`config.mk`:
```
export PLATFORM = ihp-sg13g2
export DESIGN_NAME = compare_sequencer
export DESIGN_NICKNAME = d
export VERILOG_FILES = /design/src/rtl/compare_sequencer.sv
export SDC_FILE = /design/constraint.sdc
export NUM_CORES = 1
export LEC_CHECK = 0
export BUFFER_PORTS_ARGS = -buffer_cell sg13g2_buf_1
export CAP_MARGIN = 40
export CORE_UTILIZATION = 50
export CTS_CLUSTER_DIAMETER = 40
export DETAILED_ROUTE_END_ITERATION = 10
export GPL_ROUTABILITY_DRIVEN = 0
export PLACE_DENSITY = 0.73
export SLEW_MARGIN = 20
export SYNTH_ARGS = -nofsm -noshare
export SYNTH_HDL_FRONTEND = slang
export SYNTH_SLANG_ARGS = --single-unit
```
`constraint.sdc`:
```
create_clock -name clk -period 2.06 [get_ports clk]
set_input_delay 0.206 -clock clk [delete_from_list [all_inputs] [get_ports clk]]
set_output_delay 0.206 -clock clk [all_outputs]
set_load 0.02 [all_outputs]
```
`src/rtl/compare_sequencer.sv`:
```
`default_nettype none
// ============================================================================
// Module      : compare_sequencer
// Description : Drives one comparison pass over a loaded bitmap: column
//               slices first, then top/bottom row-slice pairs, accumulating a
//               saturating ALU match score with a per-wait timeout.
// Revision    : 1.0 - initial release
// ============================================================================
module compare_sequencer #(
    parameter int NCOLS     = 24,
    parameter int NROWPAIRS = 32,
    parameter int TIMEOUT   = 255
) (
    input  logic        clk,
    input  logic        rst,
    input  logic        start,
    output logic        nextcol,
    output logic        nextrowtop,
    output logic        nextrowbot,
    input  logic        colready,
    input  logic        rowtopready,
    input  logic        rowbotready,
    output logic        alu_go,
    output logic        alu_sel,
    input  logic        alu_done,
    input  logic [7:0]  alu_score,
    output logic        busy,
    output logic        done,
    output logic        error,
    output logic [15:0] score,
    output logic [4:0]  col_idx,
    output logic [5:0]  row_idx
);

    // Internal counters may be wider than the index ports so large bitmaps still terminate.
    localparam int c_CW = ($clog2(NCOLS + 1) > 5) ? $clog2(NCOLS + 1) : 5;
    localparam int c_RW = ($clog2(NROWPAIRS + 1) > 6) ? $clog2(NROWPAIRS + 1) : 6;
    localparam logic [c_CW-1:0] c_COL_LAST = c_CW'(NCOLS);
    localparam logic [c_RW-1:0] c_ROW_LAST = c_RW'(NROWPAIRS);
    localparam logic [7:0]      c_TMO_LAST = 8'(TIMEOUT - 1);

    typedef enum logic [2:0] {
        S_IDLE     = 3'd0,
        S_COL_REQ  = 3'd1,
        S_COL_WAIT = 3'd2,
        S_COL_ALU  = 3'd3,
        S_ROW_REQ  = 3'd4,
        S_ROW_WAIT = 3'd5,
        S_ROW_ALU  = 3'd6,
        S_DONE     = 3'd7
    } state_t;

    state_t          r_state, w_state_nxt;
    logic [15:0]     r_score, w_score_nxt;
    logic [c_CW-1:0] r_col_idx, w_col_nxt;
    logic [c_RW-1:0] r_row_idx, w_row_nxt;
    logic            r_top_got, w_top_nxt;
    logic            r_bot_got, w_bot_nxt;
    logic [7:0]      r_tmo, w_tmo_nxt;
    logic            w_err_nxt;
    logic            w_go_nxt;
    logic            w_sel_nxt;

    logic [16:0]     w_sum;
    logic [15:0]     w_score_sat;
    logic [c_CW-1:0] w_col_inc;
    logic [c_RW-1:0] w_row_inc;
    logic            w_top_seen;
    logic            w_bot_seen;
    logic            w_tmo_hit;

    assign w_sum       = {1'b0, r_score} + {9'd0, alu_score};
    assign w_score_sat = w_sum[16] ? 16'hFFFF : w_sum[15:0];
    assign w_col_inc   = r_col_idx + 1'b1;
    assign w_row_inc   = r_row_idx + 1'b1;
    assign w_top_seen  = r_top_got | rowtopready;
    assign w_bot_seen  = r_bot_got | rowbotready;
    assign w_tmo_hit   = (r_tmo == c_TMO_LAST);

    assign score   = r_score;
    assign col_idx = r_col_idx[4:0];
    assign row_idx = r_row_idx[5:0];

    always_comb begin
        w_state_nxt = r_state;
        w_score_nxt = r_score;
        w_col_nxt   = r_col_idx;
        w_row_nxt   = r_row_idx;
        w_top_nxt   = r_top_got;
        w_bot_nxt   = r_bot_got;
        w_tmo_nxt   = 8'd0;
        w_err_nxt   = error;
        w_go_nxt    = 1'b0;
        w_sel_nxt   = alu_sel;

        case (r_state)
            S_IDLE, S_DONE: begin
                if (start) begin
                    w_state_nxt = S_COL_REQ;
                    w_score_nxt = 16'd0;
                    w_col_nxt   = '0;
                    w_row_nxt   = '0;
                    w_err_nxt   = 1'b0;
                end
            end
            S_COL_REQ: w_state_nxt = S_COL_WAIT;
            S_COL_WAIT: begin
                if (colready) begin
                    w_state_nxt = S_COL_ALU;
                    w_go_nxt    = 1'b1;
                    w_sel_nxt   = 1'b0;
                end else if (w_tmo_hit) begin
                    w_state_nxt = S_DONE;
                    w_err_nxt   = 1'b1;
                end else begin
                    w_tmo_nxt = r_tmo + 8'd1;
                end
            end
            S_COL_ALU: begin
                if (alu_done) begin
                    w_score_nxt = w_score_sat;
                    w_col_nxt   = w_col_inc;
                    w_state_nxt = (w_col_inc == c_COL_LAST) ? S_ROW_REQ : S_COL_REQ;
                end else if (w_tmo_hit) begin
                    w_state_nxt = S_DONE;
                    w_err_nxt   = 1'b1;
                end else begin
                    w_tmo_nxt = r_tmo + 8'd1;
                end
            end
            S_ROW_REQ: begin
                w_top_nxt   = 1'b0;
                w_bot_nxt   = 1'b0;
                w_state_nxt = S_ROW_WAIT;
            end
            S_ROW_WAIT: begin
                // Either half of the pair may arrive first; remember each until both are in.
                w_top_nxt = w_top_seen;
                w_bot_nxt = w_bot_seen;
                if (w_top_seen && w_bot_seen) begin
                    w_state_nxt = S_ROW_ALU;
                    w_go_nxt    = 1'b1;
                    w_sel_nxt   = 1'b1;
                end else if (w_tmo_hit) begin
                    w_state_nxt = S_DONE;
                    w_err_nxt   = 1'b1;
                end else begin
                    w_tmo_nxt = r_tmo + 8'd1;
                end
            end
            S_ROW_ALU: begin
                if (alu_done) begin
                    w_score_nxt = w_score_sat;
                    w_row_nxt   = w_row_inc;
                    w_state_nxt = (w_row_inc == c_ROW_LAST) ? S_DONE : S_ROW_REQ;
                end else if (w_tmo_hit) begin
                    w_state_nxt = S_DONE;
                    w_err_nxt   = 1'b1;
                end else begin
                    w_tmo_nxt = r_tmo + 8'd1;
                end
            end
            default: w_state_nxt = S_IDLE;
        endcase
    end

    // Status and strobe outputs are decoded from the next state so they are registered.
    always_ff @(posedge clk or posedge rst) begin
        if (rst) begin
            r_state    <= S_IDLE;
            r_score    <= 16'd0;
            r_col_idx  <= '0;
            r_row_idx  <= '0;
            r_top_got  <= 1'b0;
            r_bot_got  <= 1'b0;
            r_tmo      <= 8'd0;
            error      <= 1'b0;
            alu_go     <= 1'b0;
            alu_sel    <= 1'b0;
            nextcol    <= 1'b0;
            nextrowtop <= 1'b0;
            nextrowbot <= 1'b0;
            busy       <= 1'b0;
            done       <= 1'b0;
        end else begin
            r_state    <= w_state_nxt;
            r_score    <= w_score_nxt;
            r_col_idx  <= w_col_nxt;
            r_row_idx  <= w_row_nxt;
            r_top_got  <= w_top_nxt;
            r_bot_got  <= w_bot_nxt;
            r_tmo      <= w_tmo_nxt;
            error      <= w_err_nxt;
            alu_go     <= w_go_nxt;
            alu_sel    <= w_sel_nxt;
            nextcol    <= (w_state_nxt == S_COL_REQ);
            nextrowtop <= (w_state_nxt == S_ROW_REQ);
            nextrowbot <= (w_state_nxt == S_ROW_REQ);
            busy       <= (w_state_nxt != S_IDLE) && (w_state_nxt != S_DONE);
            done       <= (w_state_nxt == S_DONE);
        end
    end

endmodule
`default_nettype wire

```
==> out/metrics.cfg, run 1 <==
[placement]
portBuffers = 49
dpl.hpwl_um = 6890
dp_worst_setup_slack_ps = 421
place_inst = 390
place_area_um2 = 5380

[setup_path]
regToRegEndpoint = score[14]
crit_cells = 8
end_kind = flop
r2r-start = score[4]
crit_fanout = 8
max_stage_delay_ps = 270
cp_num_buf_inv = 2
crit_path_start = score[4]
cp_top_family = compound AO/OA/AOI/OAI gates
crit_arrival_ps = 1680
reg2reg_depth = 8
path_cells = inv_2 > a221oi_1 > a221oi_1 > nor4_2 > buf_1 > and4_1 > nand2_1 > a221oi_1
crit_type = flop to flop
start_kind = flop
worst_path_max_delay_cell = dfrbpq_1
cpMostUsedCell = a221oi_1
r2r_slack_ps = 470
cp-endpoint = score[14]
worstPathRequired_ps = 2150

[clock_network]
clkSinkCount = 47
postCtsHoldBufs = 0
clock_latency_ps = 230
cts_resized = 0
cts-root-buf = buf_4
cts_setup_buffers = 0
cts_buffers = 9
path_clk_slew_ps = 50
cts_tree = built
clock_path_buffers = 2
htree_levels = 3

[sta]
post-route-period-util_pct = 77.3
finalSetupViolCount = 0
slew_headroom_pct = 85.2
fmax_mhz = 628
skew_ps = 6.20
hold_viol_final = 0
worstMarginPinSlew_ps = 370
rsz0062_at_grt = no
drv_fanout = 0
final-max-slew-violation-count = 0
setup_tns_ps = 0
min_period_ps = 1590
hold_ws_ps = 163
setup_slack_ps = 468

[synthesis]
yosys-top-cells-count = dfrbpq_1, nor2_1, o21ai_1, nand2_1, a21oi_1
synth-main-ff-cell = dfrbpq_1
seq_area_frac_synth_pct = 45.9
synth_cell_type_count = 31
synth_nets = 351
synth.most_common_cell = dfrbpq_1
synth.avg_cell_area_um2 = 14.9
synth_top_area_share_pct = 45.9
yosysWarningCount = 1
synth_area_leaders = dfrbpq_1, nor2_1, o21ai_1
synth_area_um2 = 5020
ys_seq_elements = 47
syn_inst = 336
yosys.area.top_type = dfrbpq_1

[cells_and_area]
drive_gt1_share_pct = 3.75
num_antenna_cells = 0
layoutNonFillerInstCount = 400
syn2layout_area_growth_pct = 9.91
final_nets = 416
finish.instance_area_um2 = 5510

[die]
die-area_um2 = 18300
rows = 26
initial_utilization_pct = 51.1
die_w_um = 135
boundaryPins = 50
tap_cells = 0
die-height_um = 135
placeableCoreArea_um2 = 9810

[global_routing]
grt_pass1_wl_um = 14800
grt_max_degree = 9
gr-total-overflow = 0
grt_pass1_vias = 2433
antenna_found_initial = 0
grt_usage_pct = 7.14

[routing]
dr.first_iter.drc_count = 161
routedWlPerCell_um = 22.5
drt_pass1_iterations = 4
ant_nets = 0
drc = 0
vias = 2465
wl_metal3_um = 3790
dr_wl_metal4_um = 194
vias_per_cell = 6.16
wirelength_um = 8990
metal2_length_um = 4970

[pwr]
cellPowerDensity_nw_per_um2 = 534
netSwitchingFraction_pct = 31.8
switchingPower_mw = 0.936
pwr-share-comb_pct = 32.2
intPower_mw = 2.01
seqPwrFrac_pct = 55.7
p_clk_share_pct = 12.1
ir_drop_mv = 7.40
power_leakage_nw = 284

[job]
drv_cap = 0

[run_status]
outcome = complete, no violations

[hold_path]
hold_class = primary input to flop

## cell type report
| class | instances | area, um2 |
|---|---|---|
| clock inverter | 1 | 5.44 |
| fill | 568 | 4300 |
| inverter | 26 | 145 |
| sequential | 47 | 2300 |
| multi-input combinational | 248 | 2430 |
| timing repair buffer | 69 | 501 |
| clock buffer | 9 | 131 |
## metrics by stage
| stage | utilization [%] | total power [mW] |
|---|---|---|
| global placement | 54.8 | 2.57 |
| floorplan | - | 2.33 |
| global route | 56.2 | 3.13 |
| detailed placement | 54.8 | 2.60 |
| finish | 56.2 | 2.94 |
| CTS | 56.2 | 2.96 |
## layout by cell type, fill, tap and decap left out, drive strengths merged
master and instances:
nand3 17, or2 4, mux2 4, a21oi 27, and3 3, nand2b 6, a221oi 7, dfrbpq 47
nor2 46, xnor2 10, nor2b 5, o21ai 33, nor3 11, and2 5, nor4 3, buf 78
a21o 4, and4 5, nand4 5, xor2 11, a22oi 10, nand3b 4, nand2 28, inv 27
## worst register-to-register path: stages (launching register included)
cell and delay (ps):
dfrbpq_1 270, inv_2 60, a221oi_1 190, a221oi_1 170, nor4_2 130, buf_1 180, and4_1 240, nand2_1 80
a221oi_1 130
## worst min path at each step
stage                      startpoint        end  cells past startpoint
after floorplan             r_bot_got  r_bot_got                      2
after global placement      r_bot_got  r_bot_got                      2
after CTS                 rowbotready  r_bot_got                      3
after detailed placement    r_top_got  r_top_got                      2
after global routing      rowbotready  r_bot_got                      3
final                     rowbotready  r_bot_got                      3
## power groups by stage
| stage | clock network (mW) | registers, mW | logic [mW] |
|---|---|---|---|
| global placement | 0 | 1.65 | 0.923 |
| floorplan | 0 | 1.68 | 0.652 |
| CTS | 0.372 | 1.64 | 0.948 |
| finish | 0.357 | 1.64 | 0.947 |
| detailed placement | 0 | 1.65 | 0.943 |
| global route | 0.405 | 1.66 | 1.06 |
## layer usage
layer	track usage [%]	share of wire, %
Metal2	18.8	55
Metal3	10.7	42
Metal4	0	2.2
Metal5	0	0.39
## registers in the layout, summed over array words and instances, names as in the netlist
name and cells:
nextcol 1, done 1, alu_go 1, r_bot_got 1, r_tmo 8, r_top_got 1
alu_sel 1, col_idx 5, r_state 3, busy 1, score 16, error 1
row_idx 6, nextrowbot 1
## logic make-up after synthesis
kind of cell	count (synthesis)	share of synthesized area, %
multiplexers	4	1.45
flip-flops	47	45.9
XOR/XNOR	21	6.08
buffers and inverters	41	5.68
AND/OR/NAND/NOR	142	24.7
AO/OA/AOI/OAI	81	16.2
Power figures use the tool's default switching activity.
==> run 2: changes to the inputs <==
Settings changed: ABC_AREA set to 1, PLACE_DENSITY 0.73 to 0.76.
Clock period 2.06 ns to 1.3 ns, I/O delays scaled along.
==> run 2 against run 1 <==
The flow now finishes with violations (setup timing). Sequential share of layout area fell by 4.7 points. Via count rose by 11%. Largest cell class unchanged. Critical endpoint is now score[10]. Synthesized area fell by 3.0%. Highest routed layer is now Metal4. Design area rose by 13%. Count of clock-buffer cells in the layout rose by 6. Hold slack got worse by 76 ps. Routed wire length rose by 10%.
==> out/metrics.cfg, run 2 <==
[sta]
setup_tns_ps = -3760  ; -3760 ps
worstMarginPinSlew_ps = 247  ; -123 ps
final-max-slew-violation-count = 0  ; unchanged
min_period_ps = 1560  ; -32.8 ps
post-route-period-util_pct = 120  ; +43 points
setup_slack_ps = -259  ; -727 ps
slew_headroom_pct = 90.1  ; +4.9 points
fmax_mhz = 641  ; +2.1%
hold_viol_final = 0  ; unchanged
drv_fanout = 0  ; unchanged
finalSetupViolCount = 17  ; +17
skew_ps = 7.69  ; +1.49 ps
rsz0062_at_grt = yes

[clock_network]
htree_levels = 3  ; unchanged
clock_path_buffers = 2  ; unchanged
clkSinkCount = 47  ; unchanged
path_clk_slew_ps = 50  ; about the same
clock_latency_ps = 240  ; about the same
cts_tree = built
cts_buffers = 9  ; unchanged
cts-root-buf = buf_4

[cells_and_area]
drive_gt1_share_pct = 20.6  ; +17 points
largest_register_ffs = 16  ; unchanged
layout_common_cells = buf_1, nand2_1, inv_1, dfrbpq_1, nand2_2
final_nets = 505  ; +21%
fin_util_pct = 67.5  ; +11 points
num_antenna_cells = 0  ; unchanged
syn2layout_area_growth_pct = 28.5
layout_commonest_cell = buf_1
fillerInstances = 471  ; -17%

[synthesis]
ys_seq_elements = 47  ; unchanged
yosys-top-cells-count = nand2_1, dfrbpq_1, inv_1, nor2_1, nand2_2
seq_area_frac_synth_pct = 47.3  ; +1.4 points
synth_nets = 365  ; +4.0%
synth_area_leaders = dfrbpq_1, nand2_1, nor2_1
synth_cell_type_count = 26  ; -16%
yosys.area.top_type = dfrbpq_1
synth.avg_cell_area_um2 = 13.9  ; -6.9%
synth_area_um2 = 4860  ; -3.0%
synth.most_common_cell = nand2_1
synth-main-ff-cell = dfrbpq_1
yosysWarningCount = 1  ; unchanged
syn_inst = 350  ; +4.2%
synth_top_area_share_pct = 47.3  ; +1.4 points

[setup_path]
crit_arrival_ps = 1670  ; about the same
r2r-start = score[1]
crit_fanout = 4  ; -4
path_cells = nor2_2 > o21ai_1 > nand2_2 > nand3_1 > nand3_1 > nand2_2 > nand3_1 > nand2_2 > nand3_1 > buf_2 > nor2_2 > nand2_1 > nand2_1 > nand2_1 > nand2_1
cp_top_family = simple AND/OR/NAND/NOR gates
worst_path_max_delay_cell = dfrbpq_2
worstPathRequired_ps = 1420  ; -730 ps
cp_num_buf_inv = 1  ; -1
start_kind = flop
max_stage_delay_ps = 210  ; -60 ps
crit_cells = 15  ; +7
regToRegEndpoint = score[10]
r2r_slack_ps = -260  ; -730 ps
crit_type = flop to flop
reg2reg_depth = 15  ; +7
end_kind = flop

[global_routing]
antenna_found_initial = 0  ; unchanged
grt_max_degree = 9  ; unchanged
gr-total-overflow = 0  ; unchanged
grt_usage_pct = 7.68  ; +0.54 points
grt_pass1_vias = 2655  ; +9.1%
grt_pass1_wl_um = 15600  ; +5.3%

[die]
placeableCoreArea_um2 = 9250  ; -5.7%
die-area_um2 = 17900  ; -2.2%
rows = 25  ; -3.8%
die_w_um = 134  ; -1.1%
die-height_um = 134  ; -1.1%
initial_utilization_pct = 52.6  ; +1.5 points
tap_cells = 0  ; unchanged
boundaryPins = 50  ; unchanged

[placement]
dpl.hpwl_um = 7290  ; +5.7%
portBuffers = 49  ; unchanged
dp_worst_setup_slack_ps = -191  ; -611 ps

[pwr]
cellPowerDensity_nw_per_um2 = 1000  ; +88%
ir_drop_mv = 14.1  ; +90%
power_leakage_nw = 221  ; -22%

[hold_path]
min_from = rowbotready
hold_depth = 3  ; unchanged
min_to = r_bot_got
hold_class = primary input to flop

[run_status]
violations = setup timing
outcome = finished with violations

[routing]
ant_nets = 0  ; unchanged
vias_per_cell = 5.53  ; -10%
vias = 2738  ; +11%
wirelength_um = 9930  ; +10%
routedWlPerCell_um = 20.1  ; -11%
drt_pass1_iterations = 4  ; unchanged
drc = 0  ; unchanged
dr.first_iter.drc_count = 220  ; +37%

[job]
drv_cap = 0  ; unchanged

==> run 2: cells by family (layout without fill, tap and decap cells) <==
group / Yosys count / count (layout) / share of synthesized area [%]
AND/OR/NAND/NOR: 193 / 193 / 33.4
buffers and inverters: 55 / 200 / 6.90
flip-flops: 47 / 47 / 47.3
AO/OA/AOI/OAI: 41 / 41 / 8.21
XOR/XNOR: 14 / 14 / 4.18
==> run 2: layout make-up <==
type / instances / area, um2 / share of cell area, %
Multi-Input combinational cell: 248 / 2380 / 38.1
Sequential cell: 47 / 2310 / 37.0
Timing Repair Buffer: 135 / 1090 / 17.4
Inverter: 49 / 290 / 4.65
Clock buffer: 15 / 174 / 2.79
Clock inverter: 1 / 5.44 / 0.0871
==> run 2: timing repair <==
action | CTS | global route
pin swaps | 9 | 15
endpoints found under the hold margin | 0 | 0
gates resized for setup | 15 | 31
setup buffers | 16 | 11
hold buffers | 0 | 0
setup endpoints to repair | 22 | 27
==> run 2: tightest hold or removal path, stage by stage <==
cell and delay [ps]:
buf_1 60, a21oi_1 70, nor2_1 30
==> run 2: worst max path at each step <==
stage | startpoint | to | slack (ps)
floorplan | score[0] | score[8] | -130
global placement | alu_score[0] | score[3] | -120
detailed placement | alu_score[0] | score[0] | -190
CTS | score[0] | score[11] | -140
global route | score[1] | score[10] | -430
finish | score[1] | score[10] | -260
==> run 2: stage by stage <==
step	hold slack [ps]	power [mW]	cell area, um2	cells
floorplan	233	4.42	4910	350
global placement	272	5.21	5680	453
detailed placement	274	5.29	5680	453
CTS	79.0	6.07	6030	485
global route	77.7	6.70	6250	495
finish	87.8	6.28	6250	495
==> run 2: where the power goes <==
part,total (mW),internal [mW],switching (mW)
sequential,2.76,2.56,0.203
clock,0.643,0.309,0.334
combinational,2.87,1.19,1.69
==> run 2: per-layer routing <==
layer	part of all wire, %	track usage [%]	routed length [um]
Metal5	0	0	0
Metal4	3.1	0.158	307
Metal3	39	10.8	3900
Metal2	58	21.0	5720
==> run 3: changes to the inputs <==
Settings changed: SETUP_SLACK_MARGIN set to 0.5.
==> run 3 against run 2 <==
The flow still finishes with violations (setup timing). Maximum frequency is 2.2% higher. Worst setup slack gained 34 ps. Count of clock-buffer cells in the layout stayed put. Non-clock buffer count grew 35. Power is 12% higher. Sequential cell count did not move. First-iteration DRC count is 15% lower. Sequential power rose by 2%. Critical path depth up 2. Sequential share of layout area fell by 3.2 points. Routed wire length increased by 18%. Critical endpoint is now score[2].
==> out/metrics.cfg, run 3 (synthesis results as in run 2) <==
[pwr]
power_mw = 7.06  ; +12%
power_leakage_nw = 199  ; -9.8%
cellPowerDensity_nw_per_um2 = 1020  ; +1.8%
ir_drop_mv = 24.0  ; +71%

[sta]
skew_ps = 7.89  ; +0.195 ps
slew_headroom_pct = 90.6  ; +0.44 points
setup_slack_ps = -225  ; +33.9 ps
rsz0062_at_grt = yes
min_period_ps = 1530  ; -33.9 ps
drv_fanout = 0  ; unchanged
fmax_mhz = 656  ; +2.2%
final-max-slew-violation-count = 0  ; unchanged
finalSetupViolCount = 25  ; +8
post-route-period-util_pct = 117  ; -2.6 points
worstMarginPinSlew_ps = 236  ; -11.1 ps
setup_tns_ps = -2820  ; +936 ps
hold_viol_final = 0  ; unchanged
hold_ws_ps = 107  ; +19.1 ps

[setup_path]
worstPathRequired_ps = 1430  ; about the same
worst_path_max_delay_cell = dfrbpq_2
crit_type = flop to flop
max_stage_delay_ps = 200  ; about the same
start_kind = flop
crit_arrival_ps = 1660  ; about the same
end_kind = flop
path_cells = nand2_2 > o21ai_1 > buf_1 > buf_1 > buf_1 > buf_1 > buf_1 > buf_1 > buf_1 > buf_1 > buf_1 > buf_1 > buf_1 > xnor2_1 > nand2_2 > nand2_2 > nand2_2
crit_fanout = 2  ; -2
cpMostUsedCell = buf_1

[cells_and_area]
final_nets = 540  ; +6.9%
layout_common_cells = buf_1, nand2_2, nand2_1
syn2layout_area_growth_pct = 41.9
largest_register_ffs = 16  ; unchanged
fin_util_pct = 74.6  ; +7.1 points
drive_gt1_share_pct = 34.3  ; +14 points
finish.instance_area_um2 = 6900  ; +10%
num_antenna_cells = 0  ; unchanged
layoutNonFillerInstCount = 530  ; +7.1%
layout_commonest_cell = buf_1

[global_routing]
gr-total-overflow = 0  ; unchanged
grt_pass1_wl_um = 17300  ; +11%
grt_max_degree = 9  ; unchanged
grt_pass1_vias = 2841  ; +7.0%
antenna_found_initial = 0  ; unchanged
grt_usage_pct = 8.59  ; +0.91 points

[clock_network]
cts-root-buf = buf_4
clock_latency_ps = 240  ; about the same
htree_levels = 3  ; unchanged
cts_tree = built
clkSinkCount = 47  ; unchanged
path_clk_slew_ps = 50  ; about the same
clock_path_buffers = 2  ; unchanged
cts_buffers = 9  ; unchanged

[routing]
wl_metal3_um = 4390  ; +12%
routedWlPerCell_um = 22.2  ; +11%
vias_per_cell = 5.59  ; +1.1%
drc = 0  ; unchanged
dr.first_iter.drc_count = 187  ; -15%
vias = 2965  ; +8.3%
metal2_length_um = 6680  ; +17%
drt_pass1_iterations = 4  ; unchanged
dr_wl_metal4_um = 688  ; +120%
wirelength_um = 11800  ; +18%
ant_nets = 0  ; unchanged

[die]
boundaryPins = 50  ; unchanged
die-height_um = 134  ; unchanged
die_w_um = 134  ; unchanged
die-area_um2 = 17900  ; unchanged
tap_cells = 0  ; unchanged
rows = 25  ; unchanged
placeableCoreArea_um2 = 9250  ; unchanged
initial_utilization_pct = 52.6  ; unchanged

[placement]
place_inst = 445  ; -1.8%
dpl.hpwl_um = 7240  ; -0.67%
place_area_um2 = 5730  ; +0.83%
portBuffers = 49  ; unchanged
dp_worst_setup_slack_ps = -132  ; +58.7 ps

[job]
drv_cap = 0  ; unchanged

[run_status]
outcome = finished with violations
violations = setup timing

[hold_path]
hold_class = primary input to flop

==> run 3: cell types whose count changed in the layout (fill, tap and decap cells not counted), sizes merged <==
cell,before,now
buf,150,185
==> run 3: worst paths after layout <==
path,to,cells after the start,start,slack [ps]
setup / recovery,score[2],17,score[0],-230
hold / removal,r_bot_got,3,rowbotready,110
setup reg to reg,score[2],17,score[0],-230
hold reg to reg,r_bot_got,2,r_bot_got,300
max in group asynchronous,score[0],4,rst,740
min in group asynchronous,score[9],3,rst,290
==> run 3: what timing repair did <==
action                     CTS  global route
setup endpoints to repair   49            58
hold buffers                 0             0
setup buffers               40            29
resized for setup           59            52
pin swaps                   27            23
==> run 3: final cells by class <==
| cell class | instances | area (um2) |
|---|---|---|
| Clock buffer | 15 | 174 |
| Clock inverter | 1 | 5.44 |
| Fill cell | 396 | 2350 |
| Inverter | 49 | 314 |
| Multi-Input combinational cell | 248 | 2580 |
| Sequential cell | 47 | 2330 |
| Timing Repair Buffer | 170 | 1500 |
==> run 3: routing by layer <==
layer	vias up	GRT usage (%)	share of wire, %
Metal2	1355	23.5	57
Metal5	-	0	0
Metal4	0	0.765	5.9
Metal1	1511	-	-
Metal3	99	11.7	37
==> run 3: critical path: cells and delay by family, from the launching register on <==
| kind | cells | cell delay, ps |
|---|---|---|
| simple gates | 4 | 210 |
| compound gates | 1 | 130 |
| xor+xnor | 1 | 100 |
| flops | 1 | 200 |
| buf+inv | 11 | 780 |
==> run 3: where the power goes <==
part | internal (mW) | switching, mW | total (mW)
clock | 0.309 | 0.340 | 0.648
sequential | 2.58 | 0.233 | 2.81
combinational | 1.62 | 1.99 | 3.61
total | 4.50 | 2.56 | 7.06
